The PDK used here is IHP SG13G2 with a modified .lib file: the timing, capacitance and power values were changed, while the .lef, .gds and wire RC files are unchanged. All results below are for the modified .lib, and differ from what the original PDK gives.

### config.mk
export PLATFORM = ihp-sg13g2
export DESIGN_NAME = paddle_motion_ctrl_flat
export DESIGN_NICKNAME = d
export VERILOG_FILES = /design/src/rtl/paddle_motion_ctrl_if.sv /design/src/rtl/paddle_motion_ctrl.sv /design/src/flat_wrapper.sv
export SDC_FILE = /design/constraint.sdc
export NUM_CORES = 1
export LEC_CHECK = 0
export ABC_AREA = 1
export BUFFER_PORTS_ARGS = -buffer_cell sg13g2_buf_2
export CORE_MARGIN = 17
export CORE_UTILIZATION = 30
export CTS_BUF_LIST = sg13g2_buf_4 sg13g2_buf_8 sg13g2_buf_16
export DETAILED_ROUTE_END_ITERATION = 8
export GPL_TIMING_DRIVEN = 0
export LIB_FILES = /design/modified/sg13g2_stdcell_typ_1p20V_25C.lib
export PLACE_DENSITY_LB_ADDON = 0.2
export SLEW_MARGIN = 20
export SYNTH_ARGS = -nofsm -noshare
export SYNTH_HDL_FRONTEND = slang
export SYNTH_SLANG_ARGS = --single-unit
### constraint.sdc
create_clock -name clk -period 2.86 [get_ports clk]
set_input_delay 0.715 -clock clk [delete_from_list [all_inputs] [get_ports clk]]
set_output_delay 0.715 -clock clk [all_outputs]
set_load 0.05 [all_outputs]
### src/rtl/paddle_motion_ctrl_if.sv
// Key, control and position signals shared between the paddle controller and its driver.
interface paddle_motion_ctrl_if #(
    parameter int Y_W = 10
);
    logic           frame_tick;
    logic           enable;
    logic           center_req;
    logic           w_down;
    logic           s_down;
    logic           up_down;
    logic           down_down;
    logic [Y_W-1:0] left_y;
    logic [Y_W-1:0] right_y;
    logic           busy;
    logic           update_done;
    logic           overrun;

    modport master (
        output frame_tick, enable, center_req, w_down, s_down, up_down, down_down,
        input  left_y, right_y, busy, update_done, overrun
    );

    modport slave (
        input  frame_tick, enable, center_req, w_down, s_down, up_down, down_down,
        output left_y, right_y, busy, update_done, overrun
    );
endinterface

### src/rtl/paddle_motion_ctrl.sv
// Two-paddle motion controller: one accelerating step/add/clamp unit shared by
// the left and right paddles through a four-state sequencer.
module paddle_motion_ctrl #(
    parameter int SCREEN_H    = 480,
    parameter int PADDLE_H    = 80,
    parameter int STEP_MIN    = 2,
    parameter int STEP_MAX    = 8,
    parameter int ACCEL_TICKS = 8,
    parameter int Y_W         = 10
) (
    input logic                 clk,
    input logic                 reset,
    paddle_motion_ctrl_if.slave bus
);

    localparam int CNT_W  = (ACCEL_TICKS > 1) ? $clog2(ACCEL_TICKS) : 1;
    localparam int STEP_W = $clog2(STEP_MAX + 1);

    localparam logic [Y_W-1:0]    Y_MAX    = Y_W'(SCREEN_H - PADDLE_H);
    localparam logic [Y_W-1:0]    Y_CENTER = Y_W'((SCREEN_H - PADDLE_H) / 2);
    localparam logic [STEP_W-1:0] STEP_LO  = STEP_W'(STEP_MIN);
    localparam logic [STEP_W-1:0] STEP_HI  = STEP_W'(STEP_MAX);
    localparam logic [CNT_W-1:0]  CNT_LAST = CNT_W'(ACCEL_TICKS - 1);

    typedef enum logic [1:0] {S_IDLE, S_LEFT, S_RIGHT, S_DONE} state_t;
    typedef enum logic [1:0] {DIR_HOLD, DIR_UP, DIR_DOWN} dir_t;

    state_t state;
    state_t state_next;

    // Index 0 is the left paddle, index 1 the right paddle.
    logic [Y_W-1:0]    y_q    [2];
    dir_t              dir_q  [2];
    logic [STEP_W-1:0] step_q [2];
    logic [CNT_W-1:0]  cnt_q  [2];
    logic [1:0]        snap_right;

    logic              sel;
    logic              key_up;
    logic              key_dn;
    logic              do_update;
    dir_t              dir_new;
    logic [STEP_W-1:0] step_base;
    logic [STEP_W-1:0] step_new;
    logic [CNT_W-1:0]  cnt_base;
    logic [CNT_W-1:0]  cnt_new;
    logic [Y_W-1:0]    y_cur;
    logic [Y_W-1:0]    y_new;
    logic [Y_W:0]      y_sum;

    always_ff @(posedge clk) begin
        if (!reset) begin
            state <= S_IDLE;
        end else begin
            state <= state_next;
        end
    end

    always_comb begin
        state_next = state;
        unique case (state)
            S_IDLE:  if (bus.frame_tick && bus.enable) state_next = S_LEFT;
            S_LEFT:  state_next = S_RIGHT;
            S_RIGHT: state_next = S_DONE;
            S_DONE:  state_next = S_IDLE;
            default: state_next = S_IDLE;
        endcase
        if (bus.center_req) begin
            state_next = S_IDLE;
        end
    end

    always_comb begin
        bus.busy        = (state != S_IDLE);
        bus.update_done = (state == S_DONE);
        bus.left_y      = y_q[0];
        bus.right_y     = y_q[1];
    end

    // The left paddle is updated on the accepting edge with the live keys, which
    // are its snapshot; the right paddle uses keys captured on that same edge.
    always_comb begin
        sel       = (state == S_LEFT);
        do_update = (state == S_LEFT) || ((state == S_IDLE) && bus.frame_tick && bus.enable);
        key_up    = sel ? snap_right[1] : bus.w_down;
        key_dn    = sel ? snap_right[0] : bus.s_down;

        dir_new = DIR_HOLD;
        if (key_up && !key_dn) begin
            dir_new = DIR_UP;
        end else if (key_dn && !key_up) begin
            dir_new = DIR_DOWN;
        end

        y_cur     = y_q[sel];
        step_base = step_q[sel];
        cnt_base  = cnt_q[sel];
        if ((dir_new != dir_q[sel]) || (dir_new == DIR_HOLD)) begin
            step_base = STEP_LO;
            cnt_base  = '0;
        end

        y_sum = {1'b0, y_cur} + (Y_W + 1)'(step_base);
        y_new = y_cur;
        unique case (dir_new)
            DIR_UP:   y_new = (y_cur >= Y_W'(step_base)) ? (y_cur - Y_W'(step_base)) : '0;
            DIR_DOWN: y_new = (y_sum > {1'b0, Y_MAX}) ? Y_MAX : y_sum[Y_W-1:0];
            default:  y_new = y_cur;
        endcase

        step_new = step_base;
        cnt_new  = cnt_base;
        if (dir_new != DIR_HOLD) begin
            if (cnt_base == CNT_LAST) begin
                cnt_new  = '0;
                step_new = (step_base >= STEP_HI) ? STEP_HI : (step_base + 1'b1);
            end else begin
                cnt_new = cnt_base + 1'b1;
            end
        end
    end

    always_ff @(posedge clk) begin
        if (!reset || bus.center_req) begin
            for (int i = 0; i < 2; i++) begin
                y_q[i]    <= Y_CENTER;
                dir_q[i]  <= DIR_HOLD;
                step_q[i] <= STEP_LO;
                cnt_q[i]  <= '0;
            end
            snap_right <= '0;
        end else if (do_update) begin
            y_q[sel]    <= y_new;
            dir_q[sel]  <= dir_new;
            step_q[sel] <= step_new;
            cnt_q[sel]  <= cnt_new;
            if (state == S_IDLE) begin
                snap_right <= {bus.up_down, bus.down_down};
            end
        end else if ((state == S_IDLE) && !bus.enable) begin
            for (int i = 0; i < 2; i++) begin
                dir_q[i]  <= DIR_HOLD;
                step_q[i] <= STEP_LO;
                cnt_q[i]  <= '0;
            end
        end
    end

    // A recenter in the same cycle as a stray tick wins and does not flag overrun.
    always_ff @(posedge clk) begin
        if (!reset) begin
            bus.overrun <= 1'b0;
        end else if (!bus.center_req && bus.frame_tick && (state != S_IDLE)) begin
            bus.overrun <= 1'b1;
        end
    end

endmodule
### src/flat_wrapper.sv
// flat-port wrapper written by rule: the top's interface ports become plain ports
module paddle_motion_ctrl_flat 
#(
    parameter int SCREEN_H    = 480,
    parameter int PADDLE_H    = 80,
    parameter int STEP_MIN    = 2,
    parameter int STEP_MAX    = 8,
    parameter int ACCEL_TICKS = 8,
    parameter int Y_W         = 10
)
  (clk, reset, bus_frame_tick, bus_enable, bus_center_req, bus_w_down, bus_s_down, bus_up_down, bus_down_down, bus_left_y, bus_right_y, bus_busy, bus_update_done, bus_overrun);
  paddle_motion_ctrl_if #(.Y_W(Y_W)) bus_i ();
  input logic clk;
  input logic reset;
  input wire logic [$bits(bus_i.frame_tick)-1:0] bus_frame_tick;
  input wire logic [$bits(bus_i.enable)-1:0] bus_enable;
  input wire logic [$bits(bus_i.center_req)-1:0] bus_center_req;
  input wire logic [$bits(bus_i.w_down)-1:0] bus_w_down;
  input wire logic [$bits(bus_i.s_down)-1:0] bus_s_down;
  input wire logic [$bits(bus_i.up_down)-1:0] bus_up_down;
  input wire logic [$bits(bus_i.down_down)-1:0] bus_down_down;
  output wire logic [$bits(bus_i.left_y)-1:0] bus_left_y;
  output wire logic [$bits(bus_i.right_y)-1:0] bus_right_y;
  output wire logic [$bits(bus_i.busy)-1:0] bus_busy;
  output wire logic [$bits(bus_i.update_done)-1:0] bus_update_done;
  output wire logic [$bits(bus_i.overrun)-1:0] bus_overrun;
  assign bus_i.frame_tick = bus_frame_tick;
  assign bus_i.enable = bus_enable;
  assign bus_i.center_req = bus_center_req;
  assign bus_i.w_down = bus_w_down;
  assign bus_i.s_down = bus_s_down;
  assign bus_i.up_down = bus_up_down;
  assign bus_i.down_down = bus_down_down;
  assign bus_left_y = bus_i.left_y;
  assign bus_right_y = bus_i.right_y;
  assign bus_busy = bus_i.busy;
  assign bus_update_done = bus_i.update_done;
  assign bus_overrun = bus_i.overrun;
  paddle_motion_ctrl #(.SCREEN_H(SCREEN_H), .PADDLE_H(PADDLE_H), .STEP_MIN(STEP_MIN), .STEP_MAX(STEP_MAX), .ACCEL_TICKS(ACCEL_TICKS), .Y_W(Y_W)) u_core (.clk(clk), .reset(reset), .bus(bus_i));
endmodule
### ihp-sg13g2_excerpts/config.mk
# From ihp-sg13g2/config.mk (excerpt)
# A value set with ?= is a default, which the design's own settings replace.
export DONT_USE_CELLS += \
sg13g2_lgcp_1 \
sg13g2_sighold \
sg13g2_slgcp_1 \
sg13g2_dfrbp_2
export IO_PLACER_V ?= Metal2
export IO_PLACER_H ?= Metal3
export CORE_MARGIN ?= 17.5
export PLACE_DENSITY ?= 0.65
export MIN_ROUTING_LAYER    ?= Metal2
export MAX_ROUTING_LAYER    ?= Metal5
### ihp-sg13g2_excerpts/tech.lef
# From ihp-sg13g2/lef/sg13g2_tech.lef (excerpt)
LAYER Metal2
  TYPE ROUTING ;
  DIRECTION VERTICAL ;
  PITCH 0.48 ;
  WIDTH 0.20 ;
END Metal2
LAYER Metal3
  TYPE ROUTING ;
  DIRECTION HORIZONTAL ;
  PITCH 0.42 ;
  WIDTH 0.20 ;
END Metal3
LAYER Metal4
  TYPE ROUTING ;
  DIRECTION VERTICAL ;
  PITCH 0.48 ;
  WIDTH 0.20 ;
END Metal4
LAYER Metal5
  TYPE ROUTING ;
  DIRECTION HORIZONTAL ;
  PITCH 0.42 ;
  WIDTH 0.20 ;
END Metal5
# From ihp-sg13g2/lef/sg13g2_stdcell.lef (excerpt)
SITE CoreSite
  CLASS CORE ;
  SIZE 0.48 BY 3.78 ;
END CoreSite
### ihp-sg13g2_excerpts/setRC.tcl
# From ihp-sg13g2/setRC.tcl (excerpt)
# Resistance in kohm and capacitance in pF, per um of wire. Final timing uses extracted values instead.
set_layer_rc -layer Metal2 -resistance 2.53519E-03 -capacitance 1.69121E-04
set_layer_rc -layer Metal3 -resistance 1.54329E-03 -capacitance 1.82832E-04
set_layer_rc -layer Metal4 -resistance 6.31424E-04 -capacitance 1.66454E-04
set_layer_rc -layer Metal5 -resistance 6.84051E-04 -capacitance 8.57431E-05
set_wire_rc -signal -resistance 2.07259E-03 -capacitance 1.73072E-04
set_wire_rc -clock -resistance 2.48603E-03 -capacitance 1.44812E-04
### ihp-sg13g2_excerpts/modified/cells.lib
/* modified .lib (not the original values) */
/* Excerpt of the modified library that the flow read. It holds, for a selection of cell families,
   the type with the most total area after synthesis of the first run. It also covers part of the
   worst setup path after layout of the first run. Delay tables are given for some arcs of that
   path, cut to the rows and columns near its slews and loads. Further tables are examples, with
   their first few index points only. Everything else is left out. */
/* /design/modified/sg13g2_stdcell_typ_1p20V_25C.lib (modified) */
library (sg13g2_stdcell_typ_1p20V_25C) {
  delay_model : table_lookup;
  capacitive_load_unit (1,pf);
  leakage_power_unit : "1pW";
  time_unit : "1ns";
  voltage_unit : "1V";
  nom_voltage : 1.2;
  power_lut_template (POWER_7x7ds1) {
    variable_1 : input_transition_time;
    variable_2 : total_output_net_capacitance;
  }
  lu_table_template (TIMING_DELAY_7x7ds1) {
    variable_1 : input_net_transition;
    variable_2 : total_output_net_capacitance;
  }
  power_lut_template (passive_POWER_7x1ds1) {
    variable_1 : input_transition_time;
  }
  cell (sg13g2_a21oi_1) {
    area : 9.072;
    cell_leakage_power : 106.464;
    pin (Y) {
      direction : "output";
      function : "!((A1*A2)+B1)";
      max_capacitance : 0.3;
    }
    pin (A1) {
      direction : "input";
      capacitance : 0.00256183;
    }
    pin (A2) {
      direction : "input";
      capacitance : 0.00259207;
    }
    pin (B1) {
      direction : "input";
      capacitance : 0.00244655;
    }
  }
  cell (sg13g2_a21oi_2) {
    area : 14.5152;
    pin (Y) {
      direction : "output";
      function : "!((A1*A2)+B1)";
      max_capacitance : 0.6;
      timing () {
        related_pin : "A2";
        timing_sense : negative_unate;
        timing_type : combinational;
        cell_rise (TIMING_DELAY_7x7ds1) {
          index_1 ("0.0186, 0.0966");
          index_2 ("0.001, 0.0468");
          values ( \
            "0.0499755, 0.182009", \
            "0.0769776, 0.214479" \
          );
        }
      }
    }
    pin (A1) {
      direction : "input";
      capacitance : 0.00494108;
    }
    pin (A2) {
      direction : "input";
      capacitance : 0.00516824;
    }
    pin (B1) {
      direction : "input";
      capacitance : 0.00479409;
    }
  }
  cell (sg13g2_and2_1) {
    area : 9.072;
    cell_leakage_power : 144.491;
    pin (X) {
      direction : "output";
      function : "(A*B)";
      max_capacitance : 0.3;
      timing () {
        related_pin : "A";
        timing_sense : positive_unate;
        timing_type : combinational;
        cell_rise (TIMING_DELAY_7x7ds1) {
          index_1 ("0.0186, 0.0966, 0.174");
          index_2 ("0.001, 0.0234");
          values ( \
            "0.0556899, 0.113469", \
            "0.0827292, 0.141326", \
            "0.100473, 0.159764" \
          );
        }
      }
    }
    pin (A) {
      direction : "input";
      capacitance : 0.00256799;
    }
    pin (B) {
      direction : "input";
      capacitance : 0.00256148;
    }
  }
  cell (sg13g2_buf_1) {
    area : 7.2576;
    cell_leakage_power : 89.3568;
    pin (X) {
      direction : "output";
      function : "A";
      max_capacitance : 0.3;
      timing () {
        related_pin : "A";
        timing_sense : positive_unate;
        timing_type : combinational;
        cell_fall (TIMING_DELAY_7x7ds1) {
          index_1 ("0.0966, 0.174, 0.3294, 0.6408");
          index_2 ("0.001, 0.0234, 0.039");
          values ( \
            "0.103432, 0.171985, 0.214273", \
            "0.127559, 0.197791, 0.240212", \
            "0.160597, 0.235453, 0.277758", \
            "0.204091, 0.287099, 0.329447" \
          );
        }
      }
    }
    pin (A) {
      direction : "input";
      capacitance : 0.00233129;
    }
  }
  cell (sg13g2_dfrbpq_1) {
    area : 48.9888;
    cell_leakage_power : 372.677;
    pin (Q) {
      direction : "output";
      function : "IQ";
      max_capacitance : 0.3;
    }
    pin (CLK) {
      direction : "input";
      capacitance : 0.00221574;
      internal_power () {
        rise_power (passive_POWER_7x1ds1) {
          index_1 ("0.0186, 0.0966, 0.174");
          values ( \
            "0.019111, 0.0184427, 0.0184883" \
          );
        }
      }
    }
    pin (D) {
      direction : "input";
      capacitance : 0.0011357;
    }
    pin (RESET_B) {
      direction : "input";
      capacitance : 0.00406933;
    }
    ff (IQ,IQN) {
      clear : "RESET_B'";
      clocked_on : "CLK";
      next_state : "D";
    }
  }
  cell (sg13g2_dfrbpq_2) {
    area : 50.8032;
    pin (Q) {
      direction : "output";
      function : "IQ";
      max_capacitance : 0.6;
      timing () {
        related_pin : "CLK";
        timing_sense : non_unate;
        timing_type : rising_edge;
        cell_rise (TIMING_DELAY_7x7ds1) {
          index_1 ("0.0186, 0.0966");
          index_2 ("0.001, 0.0468");
          values ( \
            "0.192601, 0.275132", \
            "0.235782, 0.318303" \
          );
        }
      }
    }
    pin (CLK) {
      direction : "input";
      capacitance : 0.00222325;
    }
    pin (D) {
      direction : "input";
      capacitance : 0.00113862;
    }
    pin (RESET_B) {
      direction : "input";
      capacitance : 0.00410458;
    }
    ff (IQ,IQN) {
      clear : "RESET_B'";
      clocked_on : "CLK";
      next_state : "D";
    }
  }
  cell (sg13g2_inv_1) {
    area : 5.4432;
    cell_leakage_power : 35.9118;
    pin (Y) {
      direction : "output";
      function : "!(A)";
      max_capacitance : 0.3;
      timing () {
        related_pin : "A";
        timing_sense : negative_unate;
        timing_type : combinational;
        cell_rise (TIMING_DELAY_7x7ds1) {
          index_1 ("0.0186, 0.0966, 0.174");
          index_2 ("0.001, 0.0234");
          values ( \
            "0.0269398, 0.111215", \
            "0.0521818, 0.166866", \
            "0.0647917, 0.210949" \
          );
        }
      }
    }
    pin (A) {
      direction : "input";
      capacitance : 0.00255203;
    }
  }
  cell (sg13g2_mux2_1) {
    area : 18.144;
    cell_leakage_power : 184.754;
    pin (X) {
      direction : "output";
      function : "(!S*A0)+(S*A1)";
      max_capacitance : 0.3;
      timing () {
        related_pin : "A0";
        timing_sense : positive_unate;
        timing_type : combinational;
        cell_rise (TIMING_DELAY_7x7ds1) {
          index_1 ("0.0186, 0.0966, 0.174");
          index_2 ("0.001, 0.0234, 0.039");
          values ( \
            "0.0972031, 0.184091, 0.238706", \
            "0.140898, 0.228195, 0.282929", \
            "0.170631, 0.259027, 0.313937" \
          );
        }
      }
    }
    pin (A0) {
      direction : "input";
      capacitance : 0.00241908;
    }
    pin (A1) {
      direction : "input";
      capacitance : 0.00250961;
    }
    pin (S) {
      direction : "input";
      capacitance : 0.00439377;
    }
  }
  cell (sg13g2_nand2_1) {
    area : 7.2576;
    cell_leakage_power : 44.6851;
    pin (Y) {
      direction : "output";
      function : "!(A*B)";
      max_capacitance : 0.3;
      internal_power () {
        related_pin : "B";
        rise_power (POWER_7x7ds1) {
          index_1 ("0.0186, 0.0966");
          index_2 ("0.001, 0.0234, 0.039");
          values ( \
            "0.00243605, 0.0026203, 0.00258948", \
            "0.00224554, 0.0024503, 0.00245679" \
          );
        }
      }
    }
    pin (A) {
      direction : "input";
      capacitance : 0.00210673;
    }
    pin (B) {
      direction : "input";
      capacitance : 0.00217403;
    }
  }
  cell (sg13g2_nand2_2) {
    area : 10.8864;
    pin (Y) {
      direction : "output";
      function : "!(A*B)";
      max_capacitance : 0.6;
      timing () {
        related_pin : "A";
        timing_sense : negative_unate;
        timing_type : combinational;
        cell_fall (TIMING_DELAY_7x7ds1) {
          index_1 ("0.0186, 0.0966");
          index_2 ("0.001, 0.0468, 0.078");
          values ( \
            "0.0274814, 0.127202, 0.193035", \
            "0.0481776, 0.168186, 0.234819" \
          );
        }
      }
    }
    pin (A) {
      direction : "input";
      capacitance : 0.00408188;
    }
    pin (B) {
      direction : "input";
      capacitance : 0.00417058;
    }
  }
  cell (sg13g2_nor2_1) {
    area : 7.2576;
    cell_leakage_power : 52.2418;
    pin (Y) {
      direction : "output";
      function : "!(A+B)";
      max_capacitance : 0.3;
      timing () {
        related_pin : "B";
        timing_sense : negative_unate;
        timing_type : combinational;
        cell_fall (TIMING_DELAY_7x7ds1) {
          index_1 ("0.0186, 0.0966");
          index_2 ("0.001, 0.0234, 0.039");
          values ( \
            "0.0287397, 0.0966002, 0.141756", \
            "0.0565874, 0.156913, 0.20592" \
          );
        }
      }
    }
    pin (A) {
      direction : "input";
      capacitance : 0.00270621;
    }
    pin (B) {
      direction : "input";
      capacitance : 0.00259796;
    }
  }
  cell (sg13g2_o21ai_1) {
    area : 9.072;
    cell_leakage_power : 72.1848;
    pin (Y) {
      direction : "output";
      function : "!((A1+A2)*B1)";
      max_capacitance : 0.3;
      timing () {
        related_pin : "A1";
        timing_sense : negative_unate;
        timing_type : combinational;
        cell_rise (TIMING_DELAY_7x7ds1) {
          index_1 ("0.0186, 0.0966");
          index_2 ("0.001, 0.0234, 0.039");
          values ( \
            "0.0922413, 0.308605, 0.456758", \
            "0.131581, 0.353324, 0.501867" \
          );
        }
      }
      internal_power () {
        related_pin : "B1";
        rise_power (POWER_7x7ds1) {
          index_1 ("0.0186, 0.0966, 0.174");
          index_2 ("0.001, 0.0234, 0.039");
          values ( \
            "0.00214041, 0.00278949, 0.00277986", \
            "0.00194658, 0.00249118, 0.00254044", \
            "0.00213398, 0.00230836, 0.00248069" \
          );
        }
      }
    }
    pin (A1) {
      direction : "input";
      capacitance : 0.00306811;
    }
    pin (A2) {
      direction : "input";
      capacitance : 0.00303995;
    }
    pin (B1) {
      direction : "input";
      capacitance : 0.00292076;
    }
  }
  cell (sg13g2_or2_1) {
    area : 9.072;
    cell_leakage_power : 121.789;
    pin (X) {
      direction : "output";
      function : "(A+B)";
      max_capacitance : 0.3;
      timing () {
        related_pin : "A";
        timing_sense : positive_unate;
        timing_type : combinational;
        cell_rise (TIMING_DELAY_7x7ds1) {
          index_1 ("0.0186, 0.0966");
          index_2 ("0.001, 0.0234");
          values ( \
            "0.0546757, 0.118671", \
            "0.0907245, 0.155227" \
          );
        }
      }
    }
    pin (A) {
      direction : "input";
      capacitance : 0.00246875;
    }
    pin (B) {
      direction : "input";
      capacitance : 0.00229712;
    }
  }
  cell (sg13g2_tiehi) {
    area : 7.2576;
    cell_leakage_power : 47.0335;
    pin (L_HI) {
      direction : "output";
      function : "1";
    }
  }
  cell (sg13g2_xnor2_1) {
    area : 14.5152;
    cell_leakage_power : 216.191;
    pin (Y) {
      direction : "output";
      function : "!(A^B)";
      max_capacitance : 0.3;
      timing () {
        related_pin : "A";
        timing_sense : non_unate;
        timing_type : combinational;
        cell_rise (TIMING_DELAY_7x7ds1) {
          index_1 ("0.0186, 0.0966");
          index_2 ("0.001, 0.0234");
          values ( \
            "0.0451488, 0.154724", \
            "0.0680084, 0.181424" \
          );
        }
      }
    }
    pin (A) {
      direction : "input";
      capacitance : 0.00562179;
    }
    pin (B) {
      direction : "input";
      capacitance : 0.00508831;
    }
  }
}
# results with the modified .lib
# [Yosys cells after proc, flatten, opt, wreduce, memory -nomap -nowiden]
# Memories as Yosys holds them, arrays and structs flattened.
# Index checks and enable logic that the tools add are counted.
[word_totals] reg_bits=5 ramBits=38 output_inout_bits=23 elab_cells=98 n_memories=4
[op_classes] n_addsub=4 order_cmp=3 n_eq_ne=8 n_mux=43 bitwise_logic=7 n_reduce_logical=26
[memory_table] memory="u_core.y_q" depth=2 width=10 read_ports=3 rd_clocked_by_memory_dff=0 wr=2 line="paddle_motion_ctrl.sv:32" rtl="logic [Y_W-1:0] y_q [2];"
[memory_table] memory="u_core.step_q" depth=2 width=4 read_ports=1 rd_clocked_by_memory_dff=0 wr=2 line="paddle_motion_ctrl.sv:34" rtl="logic [STEP_W-1:0] step_q [2];"
[memory_table] memory="u_core.cnt_q" depth=2 width=3 read_ports=1 rd_clocked_by_memory_dff=0 wr=2 line="paddle_motion_ctrl.sv:35" rtl="logic [CNT_W-1:0] cnt_q [2];"
[memory_table] memory="u_core.dir_q" depth=2 width=2 read_ports=1 rd_clocked_by_memory_dff=0 wr=2 line="paddle_motion_ctrl.sv:33" rtl="dir_t dir_q [2];"
[ops] op="10-bit two-way mux" count=3
[ops] op="4-bit two-way mux" count=7
[ops] op="10-bit case mux with 2 select lines" count=1
[ops] op="1-bit two-way mux" count=19
[ops] op="3-bit two-way mux" count=6
[ops] op="2-bit two-way mux" count=6
[ops] op="10-bit by 4-bit adder with 11-bit output" count=1
[ops] op="11-bit by 9-bit > comparator with 1-bit output (second input constant)" count=1
[ops] op="10-bit by 4-bit >= comparator with 1-bit output" count=1
[ops] op="10-bit OR reduction" count=1
[ops] op="10-bit by 4-bit subtractor with 10-bit output" count=1
[ops] op="1-bit logical AND" count=8
[ops] op="2-bit case mux with 4 select lines" count=1
[ops] op="2-bit == test (second input constant)" count=3
[ops] op="1-bit bitwise OR" count=6
[ops] op="1-bit zero test" count=5
[ops] op="4-bit by 1-bit adder with 4-bit output (second input constant)" count=1
[ops] op="2-bit by 1-bit == test with 1-bit output (second input constant)" count=2
[ops] op="4-bit >= comparator (second input constant)" count=1
[ops] op="2-bit zero test" count=2
[ops] op="2-bit nonzero test" count=2
[ops] op="2-bit OR reduction" count=2
[ops] op="4-bit OR reduction" count=1
[ops] op="3-bit by 1-bit adder with 3-bit output (second input constant)" count=1
[ops] op="other kinds (7)" count=9

# [Depth between registers and ports, before layout]
# Gate-level depths: netlist of the first run.
[logic_depth] depth_word=14 mapped_depth=25

# [Least setup slack after synthesis of the first run]
# OpenSTA, ideal clock, no wires.
[synth_path] path_kind="input port to flip-flop" start="in bus_w_down" end="mem u_core.y_q[0][3]" setup_time_ns=0.134 t_arrival_ns=2.341 slack_ns=0.385 cell_stages=20 path_cell_list="nand2b_1 -> nand2_1 -> nand2_2 -> o21ai_1 -> nand3_1 -> xnor2_1 -> inv_1 -> nand2b_1 -> nand2_2 -> nand2b_2 -> nand4_1 -> nor2_2 -> nand4_1 -> buf_4 -> nand3_1 -> nand2_2 -> inv_2 -> nand3_1 -> nand2_1 -> inv_1"
[synth_lines] element="start: declaration" line="flat_wrapper.sv:18" rtl="input wire logic [$bits(bus_i.w_down)-1:0] bus_w_down;"
[synth_lines] element="end: declaration" line="paddle_motion_ctrl.sv:32"

# [Use of the excerpt's cells after synthesis of the first run]
[synth_cell_usage] lib_cell="dfrbpq_1" count=43 area_um2=2106.5
[synth_cell_usage] lib_cell="nand2_1" count=140 area_um2=1016.1
[synth_cell_usage] lib_cell="o21ai_1" count=32 area_um2=290.3
[synth_cell_usage] lib_cell="inv_1" count=49 area_um2=266.7
[synth_cell_usage] lib_cell="nor2_1" count=23 area_um2=166.9
[synth_cell_usage] lib_cell="xnor2_1" count=11 area_um2=159.7
[synth_cell_usage] lib_cell="nand2_2" count=8 area_um2=87.1
[synth_cell_usage] lib_cell="a21oi_1" count=6 area_um2=54.4
[synth_cell_usage] lib_cell="mux2_1" count=3 area_um2=54.4
[synth_cell_usage] lib_cell="buf_1" count=6 area_um2=43.5
[synth_cell_usage] lib_cell="a21oi_2" count=1 area_um2=14.5
[synth_cell_usage] lib_cell="and2_1" count=1 area_um2=9.1
[synth_cell_usage] lib_cell="or2_1" count=1 area_um2=9.1
[synth_cell_usage] lib_cell="tiehi" count=1 area_um2=7.3
[synth_cell_usage] lib_cell="other types (16)" count=90 area_um2=887.1
[synth_cell_usage] lib_cell="all cells" count=415 area_um2=5172.7

# [Cell delays on the worst setup path of the routed design of the first run]
# Loads are pin plus wire capacitance. Wire resistance can move a delay away from a plain table lookup.
[layout_launch] path_kind="flip-flop to flip-flop" launch_clk_at_ns=0.2966
[layout_path_arcs] lib_cell="dfrbpq_2" pins="CLK->Q" edge_in_out="rise->rise" wire_delay_in_ns=0.0000 input_slew_ns=0.0561 output_load_pF=0.0156 cell_delay_ns=0.2395 t_out_ns=0.5362
[layout_path_arcs] lib_cell="buf_8" pins="A->X" edge_in_out="rise->rise" wire_delay_in_ns=0.0002 input_slew_ns=0.0513 output_load_pF=0.0294 cell_delay_ns=0.1003 t_out_ns=0.6367
[layout_path_arcs] lib_cell="nand2_2" pins="A->Y" edge_in_out="rise->fall" wire_delay_in_ns=0.0003 input_slew_ns=0.0348 output_load_pF=0.0150 cell_delay_ns=0.0635 t_out_ns=0.7005
[layout_path_arcs] lib_cell="buf_8" pins="A->X" edge_in_out="fall->fall" wire_delay_in_ns=0.0002 input_slew_ns=0.0563 output_load_pF=0.0372 cell_delay_ns=0.1135 t_out_ns=0.8141
[layout_path_arcs] lib_cell="buf_8" pins="A->X" edge_in_out="fall->fall" wire_delay_in_ns=0.0002 input_slew_ns=0.0358 output_load_pF=0.0190 cell_delay_ns=0.0939 t_out_ns=0.9082
[layout_path_arcs] lib_cell="buf_8" pins="A->X" edge_in_out="fall->fall" wire_delay_in_ns=0.0001 input_slew_ns=0.0278 output_load_pF=0.0441 cell_delay_ns=0.0997 t_out_ns=1.0080
[layout_path_arcs] lib_cell="o21ai_1" pins="A1->Y" edge_in_out="fall->rise" wire_delay_in_ns=0.0003 input_slew_ns=0.0376 output_load_pF=0.0052 cell_delay_ns=0.1423 t_out_ns=1.1506
[layout_path_arcs] lib_cell="nand4_1" pins="B->Y" edge_in_out="rise->fall" wire_delay_in_ns=0.0000 input_slew_ns=0.1192 output_load_pF=0.0185 cell_delay_ns=0.2467 t_out_ns=1.3973
[layout_path_arcs] lib_cell="buf_1" pins="A->X" edge_in_out="fall->fall" wire_delay_in_ns=0.0002 input_slew_ns=0.2314 output_load_pF=0.0064 cell_delay_ns=0.1570 t_out_ns=1.5545
[layout_path_arcs] lib_cell="inv_2" pins="A->Y" edge_in_out="fall->rise" wire_delay_in_ns=0.0000 input_slew_ns=0.0434 output_load_pF=0.0080 cell_delay_ns=0.0450 t_out_ns=1.5995
[layout_path_arcs] lib_cell="nand2_2" pins="A->Y" edge_in_out="rise->fall" wire_delay_in_ns=0.0001 input_slew_ns=0.0358 output_load_pF=0.0134 cell_delay_ns=0.0602 t_out_ns=1.6598
[layout_path_arcs] lib_cell="a21oi_2" pins="A2->Y" edge_in_out="fall->rise" wire_delay_in_ns=0.0001 input_slew_ns=0.0704 output_load_pF=0.0081 cell_delay_ns=0.0889 t_out_ns=1.7488
[layout_path_arcs] lib_cell="nand2b_1" pins="A_N->Y" edge_in_out="rise->rise" wire_delay_in_ns=0.0001 input_slew_ns=0.0621 output_load_pF=0.0088 cell_delay_ns=0.0926 t_out_ns=1.8415
[layout_path_arcs] lib_cell="nand2_2" pins="A->Y" edge_in_out="rise->fall" wire_delay_in_ns=0.0001 input_slew_ns=0.0515 output_load_pF=0.0092 cell_delay_ns=0.0554 t_out_ns=1.8970
[layout_path_arcs] lib_cell="nand2b_2" pins="B->Y" edge_in_out="fall->rise" wire_delay_in_ns=0.0001 input_slew_ns=0.0430 output_load_pF=0.0093 cell_delay_ns=0.0389 t_out_ns=1.9360
[layout_path_arcs] lib_cell="nand4_1" pins="A->Y" edge_in_out="rise->fall" wire_delay_in_ns=0.0001 input_slew_ns=0.0380 output_load_pF=0.0130 cell_delay_ns=0.1588 t_out_ns=2.0948
[layout_path_arcs] lib_cell="nor2_2" pins="B->Y" edge_in_out="fall->rise" wire_delay_in_ns=0.0002 input_slew_ns=0.1728 output_load_pF=0.0131 cell_delay_ns=0.1512 t_out_ns=2.2462
[layout_path_arcs] lib_cell="buf_1" pins="A->X" edge_in_out="rise->rise" wire_delay_in_ns=0.0002 input_slew_ns=0.1230 output_load_pF=0.0075 cell_delay_ns=0.1324 t_out_ns=2.3788
[layout_path_arcs] lib_cell="nand3_1" pins="A->Y" edge_in_out="rise->fall" wire_delay_in_ns=0.0000 input_slew_ns=0.0515 output_load_pF=0.0032 cell_delay_ns=0.0675 t_out_ns=2.4464
[layout_path_arcs] lib_cell="inv_1" pins="A->Y" edge_in_out="fall->rise" wire_delay_in_ns=0.0000 input_slew_ns=0.0599 output_load_pF=0.0073 cell_delay_ns=0.0685 t_out_ns=2.5148
[layout_path_arcs] lib_cell="nor2_1" pins="B->Y" edge_in_out="rise->fall" wire_delay_in_ns=0.0000 input_slew_ns=0.0572 output_load_pF=0.0036 cell_delay_ns=0.0522 t_out_ns=2.5671
[layout_path_arcs] lib_cell="o21ai_1" pins="A1->Y" edge_in_out="fall->rise" wire_delay_in_ns=0.0000 input_slew_ns=0.0409 output_load_pF=0.0079 cell_delay_ns=0.1705 t_out_ns=2.7376
[layout_path_arcs] lib_cell="nand2_1" pins="A->Y" edge_in_out="rise->fall" wire_delay_in_ns=0.0001 input_slew_ns=0.1583 output_load_pF=0.0037 cell_delay_ns=0.0780 t_out_ns=2.8158
[layout_path_arcs] lib_cell="nand2_1" pins="A->Y" edge_in_out="fall->rise" wire_delay_in_ns=0.0000 input_slew_ns=0.0604 output_load_pF=0.0017 cell_delay_ns=0.0358 t_out_ns=2.8516
[layout_path_end] t_arrival_ns=2.8516 required_time_ns=3.0289 slack_ns=0.1772

# results with the modified .lib
==> results.txt, run 1 <==
The flow ran to the end, and the final reports show no timing, DRC or antenna violations. The pin count of the biggest net entering global routing came out at 9. Counting along the longest clock path gives a buffer depth of 2.

The CTS sink count came out at 43. The proportion of netlist area held by the largest area contributor came out at 0.4072. The post-route antenna net violation count came out at 0. Ranked by instance count, the synthesized netlist is headed by sg13g2_nand2_1 (140), sg13g2_inv_1 (49), sg13g2_dfrbpq_1 (43), sg13g2_o21ai_1 (32), sg13g2_nand3_1 (29). At the later pin of the worst-skew pair, clock insertion delay measures around 0.3 ns.

The fraction of power spent switching nets came out at 0.1112. By startpoint and endpoint, the worst setup path is classified as register to register. For this run, the leading register cell type out of synthesis is sg13g2_dfrbpq_1. The most frequently used cell type in the post-synthesis netlist is sg13g2_nand2_1. From synthesis to final layout, the design area changed by 20.48%.

The number of antenna repair diodes is 0. The finished layout holds 536 standard cells, fillers aside. Among the stages of the critical path, the cell type that occurs most often is sg13g2_buf_8. The fraction of layout cells with a size suffix above 1 is 0.1306. The mapped cell area is 5173 sq um. Of the total power, registers draw 0.771.

Data on the critical path arrives at its endpoint at 2.85 ns. The detailed router's first-iteration violation count is around 150. The area inside the core boundary is 16780 sq um.

The synthesized area per cell is 12.46 sq um. The via count of the first global-routing pass was 2724. The first-pass iteration count of the detailed router is 4.

The flow inserted 0 tap cells. The clock transition time at the flip-flop clock pins of the worst setup and hold paths is 0.06 ns. The routed wire length per instance is between 20 and 25 microns. The internal portion of the total power is 1.595 mW. The die width is 165.3 microns. The critical-path cell with the highest stage delay is sg13g2_nand4_1. The total routed wirelength came out at 11.42 mm.

The number of I/O port buffers is 31. The initial antenna violation count is 0. The tree is rooted in a sg13g2_buf_4. The worst vdd rail ir drop came out at around 4.3 mV. The count of distinct cell types in the synthesized netlist is 30. The number of max-fanout violations in the final report is 0.

In this run the worst hold path is classified as register to register. The synthesized instance count came out at 415. The critical path ends at u_core.y_q[0][8]. The length in cells of the worst reg-to-reg path came out at 23. The first global-routing pass estimated 17.39 mm of wire. Power spread over the standard cell area amounts to 288.0 nW/um^2. Counting tap cells, the placed design contains a total of 499 instances. In the finished design, the share of the clock period the worst path needs comes to 0.9380. The top achievable clock speed came out at 372.8 MHz. The count of warnings emitted by yosys is 1. The total count of max-transition violations in the final report came out at 0. The worst register-to-register path begins at u_core.state[0]. The total number of placement rows came out at 34. The count of state elements after synthesis is 43.

Buffers inserted during clock tree synthesis total 9. The end of the worst register-to-register path is u_core.y_q[0][8]. The relative contribution of the clock network to total power came out at 0.169. The reported leakage power is 532.9 nW. The total congestion overflow after global routing came out at 0. The count of unresolved DRC violations after routing is 0. The weighted congestion at the end of routability-driven global placement came out at a little under 0.5. The final setup violation count is 0. The signal on the critical path passes through buf_8 -> nand2_2 -> buf_8 -> buf_8 -> buf_8 -> o21ai_1 -> nand4_1 -> buf_1 -> inv_2 -> nand2_2 -> a21oi_2 -> nand2b_1 -> nand2_2 -> nand2b_2 -> nand4_1 -> nor2_2 -> buf_1 -> nand3_1 -> inv_1 -> nor2_1 -> o21ai_1 -> nand2_1 -> nand2_1. Along the worst path, the maximum fanout reaches 8. For this design the top-level I/O count stands at 32. In this run the power spent charging and discharging nets is 0.1996 mW.

Before CTS, the worst setup slack after placement is -0.5012 ns. The transition time at the pin with the least slew margin is 0.4699 ns. The total global routing track utilization came out at 0.05859. The relative max-transition margin is 0.8126. The most critical setup path has its startpoint at u_core.state[0]. Detailed routing inserted a total of 2819 vias. The sum of net half-perimeters after detailed placement is approximately 8.8 mm. The final-report hold violation count came to 0.

The worst setup path is captured at a register. TritonCTS built the clock tree. Counting I/O delays and the setup requirement, the final critical path takes 2.683 ns. In this design, the stage delay of the slowest critical-path cell is 0.25 ns.

The die covers 27330 sq um. The number of max-cap violations is 0. The floorplan die height came out at about 170 microns. The biggest area contributor in the post-synthesis netlist is sg13g2_dfrbpq_1. The worst path meets setup with 0.1773 ns of slack. For this configuration, the core starts out at a cell density of 0.3083. The worst-case clock skew is 0.007944 ns. Sorting the synthesized cells by area gives the leading types as sg13g2_dfrbpq_1 (41%), sg13g2_nand2_1 (20%), sg13g2_o21ai_1 (5.6%), sg13g2_inv_1 (5.2%), sg13g2_nand3_1 (5.1%).

For this run, the post-layout net count is 542. At the worst endpoint, the required time is 3.03 ns. The combinational cell fraction of total power is 0.060.

The worst setup path is launched from a register. The count of H-tree levels built during CTS is 3. The reg-to-reg setup timing slack came out at roughly 0.18 ns. The via density per instance is 5.259.

For this run, the register share of the synthesized area comes to 0.4072.
-- per-stage QoR --
step	power, mW	utilization	hold slack (ns)	instance area, sq um	setup TNS, ns
after global routing	1.841	0.3714	0.3463	6232	-0.3360
after global placement	1.500	0.3432	0.3121	5759	-3.869
final	1.795	0.3714	0.3313	6232	0
after CTS	1.801	0.3619	0.3371	6073	0
after detailed placement	1.505	0.3480	0.3189	5839	-12.13
after floorplan	1.472	-	0.3030	5478	0
-- metal layers --
layer | up-vias | routed length, microns | track usage | share of wire
Metal1 | 1531 | - | - | -
Metal2 | 1241 | 6111 | 0.1499 | 0.54
Metal3 | 47 | 4993 | 0.09106 | 0.44
Metal4 | 0 | 310 | 0 | 0.027
Metal5 | - | 0 | 0 | 0
-- sequential cells by signal (all words and copies together), names as in the netlist --
name,cells
u_core.y_q,20
u_core.step_q,8
u_core.cnt_q,6
u_core.dir_q,4
u_core.snap_right,2
u_core.state,2
u_core.bus.overrun,1
-- worst min path at each step --
| stage | startpoint | to | slack [ns] | depth (start not counted) |
|---|---|---|---|---|
| finish | u_core.y_q[0][4] | u_core.y_q[0][4] | 0.33 | 2 |
| global placement | u_core.y_q[0][1] | u_core.y_q[0][1] | 0.31 | 2 |
| CTS | u_core.y_q[0][1] | u_core.y_q[0][1] | 0.34 | 2 |
| detailed placement | u_core.y_q[0][1] | u_core.y_q[0][1] | 0.32 | 2 |
| global route | u_core.y_q[0][1] | u_core.y_q[0][1] | 0.35 | 2 |
| floorplan | u_core.cnt_q[0][2] | u_core.cnt_q[0][2] | 0.30 | 2 |
-- cell families (layout without fill, tap and decap cells) --
kind of cell	count (synthesis)	in the layout	synth area share
buf+inv	64	143	0.07962
compound gates	43	43	0.07820
mux	3	3	0.01052
simple gates	248	248	0.3865
flops	43	43	0.4072
xor+xnor	13	13	0.03648
other cells	1	43	0.001403
-- power groups by stage --
stage	registers [mW]	logic, mW	clock network (mW)
2_1_floorplan	1.41	0.0622	0
6_report	1.38	0.107	0.304
3_5_place_dp	1.41	0.0999	0
3_3_place_gp	1.41	0.0939	0
5_1_grt	1.38	0.120	0.340
4_1_cts	1.38	0.102	0.317
-- cell type report --
class	instances	area, sq um
tie	43	312.1
fill	1163	10550
clock buffer	9	130.6
multi-input combinational	307	2654
sequential	43	2110
timing repair buffer	65	586.1
buffer	9	90.72
clock inverter	5	27.22
inverter	55	321.1
-- worst max-delay path: cells and delay by family (launching register included) --
family / cells / cell delay [ns]
compound gates: 3 / 0.40
buf+inv: 8 / 0.80
flops: 1 / 0.24
simple gates: 12 / 1.11
-- timing repair --
| item | in CTS | in global routing |
|---|---|---|
| resized for setup | 7 | 9 |
| pin swaps | 5 | 10 |
| setup buffers | 8 | 15 |
| setup endpoints to repair | 35 | 28 |
| hold buffers | 0 | 0 |
-- layout by cell type (no fill, tap or decap), drive strengths merged --
cell      n
nor2b     2
mux2      3
nand3    29
a21o      1
nand4     8
dfrbpq   43
or2       1
xnor2    11
nor3      3
a22oi     3
nand2b   29
buf      83
xor2      2
nand3b    2
and2      1
a21oi     7
nand2   148
tiehi    43
o21ai    32
nor2     25
inv      60
Note: power is estimated with default switching activity, not from simulation.
==> run 2: changes to the inputs <==
==> constraint.sdc (replaced) <==
create_clock -name clk -period 2.9 [get_ports clk]
set_input_delay 0.725 -clock clk [delete_from_list [all_inputs] [get_ports clk]]
set_output_delay 0.725 -clock clk [all_outputs]
set_load 0.05 [all_outputs]
# results with the modified .lib
==> run 2 against run 1 <==
- non-clock buffer count is 8 lower
- worst hold slack about the same
- highest routed layer unchanged
- largest power group unchanged
- largest cell class unchanged
- critical endpoint is now u_core.y_q[0][6]
- via count down 0.46%
==> results.txt, run 2 (synthesis results as in run 1) <==
The critical path contains buffers and inverters numbering 6 combined. The length in cells of the worst reg-to-reg path came out at 24. The worst hold-check slack came out at 0.3313 ns. The startpoint identified for the worst hold timing path is u_core.y_q[0][4]. The net count of the finished layout is between 500 and 600. The flip-flop count of the largest register, all copies and words added came out at 20. For this design the static power due to leakage is 535.4 nW. The largest registers in the layout are u_core.y_q x20, u_core.step_q x8, u_core.cnt_q x6. The floorplan die height is 165.3 microns.

The total power divided by cell area came out at 286.5 nW/um^2. The worst setup path is captured at a register. The clock tree from TritonCTS is done. CTS built an H-tree with a depth of 3.

The fraction of layout cells with a size suffix above 1 is 0.1345. On the worst path, the slowest cell contributes a delay of 0.24 ns. For the pin with the worst max-slew slack, the measured transition is 0.4811 ns. Across the run, the number of max-cap violations was 0. Leaving out fill and tap cells, the most frequent cell in the layout is sg13g2_nand2_1. Dividing the detail-routed via count by the number of cells gives 5.314. The critical path is of the register to register type. The number of max-fanout violations in the final report is 0.

The number of stages on the worst hold path is 2. The post-route antenna net violation count is 0. Measured on the finished design, the core utilization comes to 0.3684.

Leaving out fill and tap cells, the most frequent cells in the layout are sg13g2_nand2_1 (140), sg13g2_inv_1 (53), sg13g2_tiehi (43). The number of fill cells came out at 1162. The area inside the core boundary came out at 16780 sq um. The CTS sink count came out at 43. The total count of max-transition violations in the final report is 0.

The worst path needs 2.639 ns of the cycle, external delays included. The total routed wirelength came out at 11.29 mm. The startpoint type of the worst setup path is a register. The worst register-to-register path ends at u_core.y_q[0][6]. The global-route wire length before repair is 17.34 mm. The number of buffers inserted by hold repair at cts is 0.

The number of buffers inserted during clock tree synthesis is 9. Setup violations remaining at the end of the flow were counted as 0. Based on the critical path, the design can be clocked at up to 379.0 MHz. Ranked by flip-flop count, first place goes to u_core.y_q. The startpoint of the worst-slack reg-to-reg timing path is u_core.state[0]. The number of logic stages on the critical path including buffering is 24.

The finished layout holds ~530 standard cells, fillers aside. 32 I/O pins were placed. The total congestion overflow after global routing is 0. The via count of the first global-routing pass came out at 2721. Counting stages on the worst path, the most repeated cell is sg13g2_nand2_1. The worst-case clock skew is approximately 0.010 ns. The relative max-transition margin is 0.8081. The path class of the tightest hold or removal check is register to register. Clock tree synthesis selected as its root buffer the cell sg13g2_buf_4. The via count is around 2800. The worst-case hold path end point is u_core.y_q[0][4]. The initial antenna violation count is 0. The full die area came out at 27330 sq um. From left edge to right edge, the die measures about 170 microns. VDD sags by at most 4.198 mV.

Buffers placed on the I/O ports in this run total 31. The critical-path cell with the highest stage delay is sg13g2_dfrbpq_2. The reg-to-reg setup timing slack is 0.26 ns. Entering global routing, the biggest net connects 9 pins. The data arrival time at the worst-slack endpoint came out at 2.80 ns.

The maximum buffer depth of the clock tree is 2. The insertion delay to the later sink of the worst-skew pair came out at 0.30 ns. The data required time at the worst endpoint came out at 3.06 ns.

The run finished with clean final reports. The final-report hold violation count came out at 0. The signal on the critical path passes through buf_8 -> nand2_2 -> buf_4 -> buf_8 -> buf_8 -> o21ai_1 -> nand4_1 -> xnor2_1 -> nand2_1 -> nand2_1 -> nand2_1 -> nand2_1 -> nand2_1 -> nand2_2 -> nand4_1 -> nand2_1 -> nand3_1 -> nand2_1 -> nand3_1 -> inv_2 -> nand2_1 -> nand3_1 -> nand2_1 -> inv_1. The count of unresolved DRC violations after routing came out at 0. The total global routing track utilization is 0.05844.

The cell count after placement is 499. Overall power consumption after layout is estimated at 1.771 mW. The ratio of final minimum period to clock period is 0.9099. The weighted congestion at the end of routability-driven global placement is 0.4815. The post-synthesis to final-layout area growth came out at 19.50%.

Clock-pin slew was measured on the worst setup and hold paths at approximately 0.060 ns. The number of antenna diodes in the final layout is 0. The routed wire length per instance is approximately 21 microns. The sum of net half-perimeters after detailed placement came out at 8.837 mm. The family with the most delay on the worst path is simple AND/OR/NAND/NOR gates. The tap cell count came out at 0. The initial utilization of the core area, before any placement, comes to 0.3083. In this run, the number of DRC markers left after iteration 0 of detailed routing was 144. The first-pass iteration count of the detailed router came out at 4.

The critical path starts at u_core.state[0]. The total number of placement rows came out at 34. The maximum fanout count along the critical path came out at 8.
run 2: changes by cell type in the layout (fill, tap and decap cells not counted), sizes merged:
| cell | before | now |
|---|---|---|
| buf | 83 | 75 |
run 2: worst max path at each step:
| stage | endpoint |
|---|---|
| after CTS | u_core.y_q[0][8] |
| after detailed placement | u_core.y_q[0][0] |
| after global routing | u_core.y_q[1][3] |
| after global placement | u_core.y_q[0][0] |
| final | u_core.y_q[0][6] |
| after floorplan | u_core.y_q[0][3] |
run 2: what timing repair did:
item | 4_1_cts | 5_1_grt
pin swaps | 5 | 9
setup buffers | 8 | 8
gates resized for setup | 6 | 11
setup endpoints to repair | 35 | 28
run 2: power breakdown:
part	internal [mW]	switching [mW]
combinational	0.0431	0.0614
clock	0.165	0.136
sequential	1.36	0.00165
total	1.57	0.199
run 2: metal layers:
| metal | wire [microns] | GRT usage | vias up | share of wire |
|---|---|---|---|---|
| Metal5 | 0 | 0 | - | 0 |
| Metal4 | 147 | 0 | 0 | 0.013 |
| Metal3 | 5030 | 0.09106 | 33 | 0.45 |
| Metal2 | 6112 | 0.1492 | 1256 | 0.54 |
| Metal1 | - | - | 1517 | - |
run 2: cell type report:
type	instances	area [sq um]	share of cell area
flip-flops and latches	43	2110	0.3414
inverters	55	323.0	0.05225
multi-input cells	307	2654	0.4294
repair buffers	57	518.9	0.08394
tie cells	43	312.1	0.05048
clock buffers	9	130.6	0.02113
plain buffers	9	105.2	0.01702
clock inverters	5	27.22	0.004403
run 2: through the flow:
stage | worst slack [ns] | TNS, ns | area (sq um)
floorplan | 0.4151 | 0 | 5478
global placement | -0.2080 | -3.274 | 5759
detailed placement | -0.4612 | -10.73 | 5839
CTS | 0.03552 | 0 | 6067
global route | -0.03221 | -0.05903 | 6182
finish | 0.2613 | 0 | 6182
run 2: worst register-to-register path, stage by stage, from the launching register on:
cell	delay (ns)
sg13g2_dfrbpq_2	0.24
sg13g2_buf_8	0.10
sg13g2_nand2_2	0.06
sg13g2_buf_4	0.12
sg13g2_buf_8	0.10
sg13g2_buf_8	0.10
sg13g2_o21ai_1	0.16
sg13g2_nand4_1	0.21
sg13g2_xnor2_1	0.18
sg13g2_nand2_1	0.10
sg13g2_nand2_1	0.07
sg13g2_nand2_1	0.06
sg13g2_nand2_1	0.06
sg13g2_nand2_1	0.06
sg13g2_nand2_2	0.05
sg13g2_nand4_1	0.18
sg13g2_nand2_1	0.09
sg13g2_nand3_1	0.07
sg13g2_nand2_1	0.05
sg13g2_nand3_1	0.10
sg13g2_inv_2	0.10
sg13g2_nand2_1	0.08
sg13g2_nand3_1	0.05
sg13g2_nand2_1	0.05
sg13g2_inv_1	0.04
==> run 3: changes to the inputs <==
--- a/config.mk
+++ b/config.mk
@@ -5,15 +5,15 @@
 export SDC_FILE = /design/constraint.sdc
 export NUM_CORES = 1
 export LEC_CHECK = 0
-export ABC_AREA = 1
+export ABC_AREA = 0
 export BUFFER_PORTS_ARGS = -buffer_cell sg13g2_buf_2
+export CORE_ASPECT_RATIO = 1.5
 export CORE_MARGIN = 17
 export CORE_UTILIZATION = 30
 export CTS_BUF_LIST = sg13g2_buf_4 sg13g2_buf_8 sg13g2_buf_16
 export DETAILED_ROUTE_END_ITERATION = 8
 export GPL_TIMING_DRIVEN = 0
 export LIB_FILES = /design/modified/sg13g2_stdcell_typ_1p20V_25C.lib
-export PLACE_DENSITY_LB_ADDON = 0.2
 export SLEW_MARGIN = 20
 export SYNTH_ARGS = -nofsm -noshare
 export SYNTH_HDL_FRONTEND = slang
# results with the modified .lib
==> run 3 against run 2 <==
- fmax decreased by 6.0%
- global-route usage increased by 1.1 points
- critical path depth decreased by 8
- cell count increased by 8.5%
- synthesized cell count increased by 7.2%
- sequential cell count unchanged
- wire length increased by 38%
- design area increased by 18%
==> results.txt, run 3 <==
The critical path goes through buf_8 -> nand2b_2 -> buf_8 -> buf_8 -> mux2_1 -> buf_2 -> buf_2 -> buf_1 -> nand2_1 -> nor3_1 -> o21ai_1 -> o21ai_1 -> buf_2 -> nor2b_2 -> o21ai_1 -> a221oi_1. The first global-routing pass estimated roughly 24 mm of wire. TritonCTS built the clock tree. The placed standard-cell area is 6833 sq um. During placement, the flow inserted port buffers numbering 31. The relative max-transition margin came out at 0.8578. The H-tree generated during clock tree synthesis spans 3 levels. The post-route antenna net violation count is 0.

The synthesized instance count is ~450. In the detailed route, the total length drawn on Metal4 is 1.486 mm. Setup repair after global routing left no endpoint under its margin. The via count of the first global-routing pass is roughly 3500. The mapped cell area is slightly above 6000 sq um. For this run, the leading register cell type out of synthesis is sg13g2_dfrbpq_1. In the finished design, the share of the clock period the worst path needs comes to 0.9675. After detailed routing, no signal wire sits above Metal5.

Of the cells placed in the final design, the portion with a size suffix greater than 1 is 0.1414. The final-report hold violation count was 0. The register with the most flip-flops is u_core.y_q.

The clock transition time at the flip-flop clock pins of the worst setup and hold paths came out at ~0.04 ns. Leaving out fill and tap cells, the most frequent cells in the layout are sg13g2_buf_1 (50), sg13g2_nand2_1 (48), sg13g2_o21ai_1 (45). Counting instances in the post-synthesis netlist gives the leading cell types as sg13g2_nand2_1 (48), sg13g2_o21ai_1 (45), sg13g2_dfrbpq_1 (43), sg13g2_a21oi_1 (38), sg13g2_nor2_1 (33). After floorplanning, the core was divided into 45 placement rows. The transition time at the pin with the least slew margin is 0.3566 ns. The sum of net half-perimeters after detailed placement is roughly 12 mm. Including well taps, the total number of placed cells is 543.

The net count of the finished layout is a little under 600. The startpoint type of the worst setup path is a register. The wire length on Metal2 came out at roughly 8 mm. The initial utilization of the core area, before any placement, comes to 0.3083. The worst-case clock skew is about 0.0069 ns.

The total I/O pin count is 32. The via density per instance came out at 6.508. The first-pass iteration count of the detailed router came out at 5. The combined buffer and inverter count along the critical path is 7. The number of standard cells in the layout, taps in and fillers out is between 500 and 600. The synthesized area per cell is 13.63 sq um. The maximum fanout count along the critical path is 8. Relative to the synthesized area, the layout overhead comes to 20.28%. The total count of max-transition violations in the final report is 0. The classification of the worst-slack hold path is register to register. The total power divided by cell area came out at 273.6 nW/um^2.

Dividing the detail-routed wire length by the instance count gives 27.28 microns. The register with the most flip-flops in the layout has 20 of them. The count of unresolved DRC violations after routing is 0. For this run, the number of Yosys warnings is 1. For the worst setup path, the data arrival time is 2.84 ns. The count of distinct cell types in the synthesized netlist is 36.

The number of buffers inserted during clock tree synthesis came out at 9. After filler insertion, the fill cell instance count of the layout stands at 1323. The run finished with clean final reports. Counting every sink on the clock net gives 43.

The worst setup path is of the register to register kind. The share of the yosys chip area belonging to registers came out at 0.3473. The number of stages on the worst hold path is 1. The initial antenna violation count is 0. The length in cells of the worst reg-to-reg path is 16. The cell family contributing the most delay on the critical path is buffers and inverters. The routed length on Metal3 is 5.929 mm. The worst vdd rail ir drop came out at roughly 4.3 mV. The area inside the core boundary came out at 19680 sq um. The total global routing track utilization is 0.06907. The final core utilization came out at 0.3708.

The weighted congestion at the end of routability-driven global placement came out at a little over 0.5. Ranked by total cell area, the synthesized netlist is headed by sg13g2_dfrbpq_1 (35%), sg13g2_o21ai_1 (6.7%), sg13g2_mux2_1 (6.0%), sg13g2_nand2_1 (5.7%), sg13g2_a21oi_1 (5.7%). STA classifies the critical path endpoint as a register.

The maximum buffer depth of the clock tree is 2. The proportion of netlist area held by the largest area contributor came out at 0.3473. The peak per-stage delay on the critical path is 0.23 ns. The root buffer cell chosen for the clock tree is sg13g2_buf_8.

The leading cell type in the layout, fill and taps excluded is sg13g2_buf_1. The top achievable clock speed came out at ~360 MHz. The largest registers in the layout are u_core.y_q x20, u_core.step_q x8, u_core.cnt_q x6. The cell area after layout came out at approximately 7300 sq um. The final setup violation count came out at 0. The clock reaches the later pin of the worst-skew pair after 0.22 ns. The total routed wirelength came out at 15.63 mm.

The number of buffers inserted by hold repair at cts came out at 0. Tap insertion was completed with 0 tapcells. The clock period minus final worst setup slack is ~2.8 ns. The critical-path cell with the highest stage delay is sg13g2_nor2b_2. The reported leakage power is 641.0 nW. The floorplan die height is 208.1 microns. By instance count, the leading cell after synthesis is sg13g2_nand2_1.

The via count came out at 3729. The detailed router's first-iteration violation count came out at 369. For the worst setup path, the data required time is 2.93 ns.

The biggest area contributor in the post-synthesis netlist is sg13g2_dfrbpq_1. The total congestion overflow after global routing came out at 0. After synthesis the netlist holds a flip-flop and latch count of 43. The number of antenna repair diodes came out at 0. The full die area is 31240 sq um. The number of logic stages on the critical path including buffering came out at 16.

After routing, the total negative slack on setup checks comes to 0 ns. The die width came out at around 150 microns. The number of max-cap violations came out at 0. The number of max-fanout violations in the final report came out at 0. The pin count of the biggest net entering global routing is 9.
[run 3: logic make-up (layout without fill, tap and decap cells)]
group | Yosys count | count (layout) | share of synthesized area
multiplexers | 20 | 20 | 0.05983
buffers and inverters | 55 | 141 | 0.08137
XOR/XNOR | 12 | 12 | 0.02872
AO/OA/AOI/OAI | 130 | 130 | 0.2225
AND/OR/NAND/NOR | 184 | 184 | 0.2591
other | 1 | 43 | 0.001197
flip-flops | 43 | 43 | 0.3473
[run 3: metrics by stage]
step	hold slack (ns)	setup WS, ns	total power, mW
3_3_place_gp	0.3068	0.09625	1.510
4_1_cts	0.3309	0.009721	1.998
6_report	0.3250	0.09430	1.996
3_5_place_dp	0.3171	-0.4980	1.522
2_1_floorplan	0.3072	0.5373	1.476
5_1_grt	0.3402	0.0004843	2.044
[run 3: layer usage]
layer,vias up,GRT usage
Metal3,192,0.09248
Metal2,1724,0.1872
Metal1,1807,-
Metal4,6,0.007521
Metal5,-,0
[run 3: layout make-up]
| class | count | area, sq um | share of cell area |
|---|---|---|---|
| buffer | 37 | 393.7 | 0.05397 |
| clock buffer | 9 | 212.3 | 0.02910 |
| clock inverter | 5 | 27.22 | 0.003730 |
| inverter | 18 | 99.79 | 0.01368 |
| multi-input combinational | 346 | 3500 | 0.4797 |
| sequential | 43 | 2107 | 0.2887 |
| tie | 43 | 312.1 | 0.04278 |
| timing repair buffer | 72 | 644.1 | 0.08829 |
[run 3: path summary, 6_finish.rpt]
| kind | from | to | slack [ns] |
|---|---|---|---|
| worst min-delay path | u_core.y_q[1][9] | u_core.y_q[1][9] | 0.32 |
| worst min register to register | u_core.y_q[1][9] | u_core.y_q[1][9] | 0.32 |
| worst max-delay path | u_core.state[1] | u_core.y_q[0][0] | 0.09 |
| worst max register to register | u_core.state[1] | u_core.y_q[0][0] | 0.09 |
[run 3: timing repair]
| item | CTS | global route |
|---|---|---|
| endpoints found under the setup margin | 26 | 26 |
| resized for setup | 14 | 11 |
| cloned | 0 | 0 |
| hold endpoints to repair | 0 | 0 |
| setup buffers | 2 | 14 |
| pin swaps | 2 | 8 |
[run 3: where the power goes]
group          switching (mW)  internal, mW
logic                  0.0778        0.0627
clock network           0.152         0.325
registers             0.00417          1.37
total                   0.234          1.76
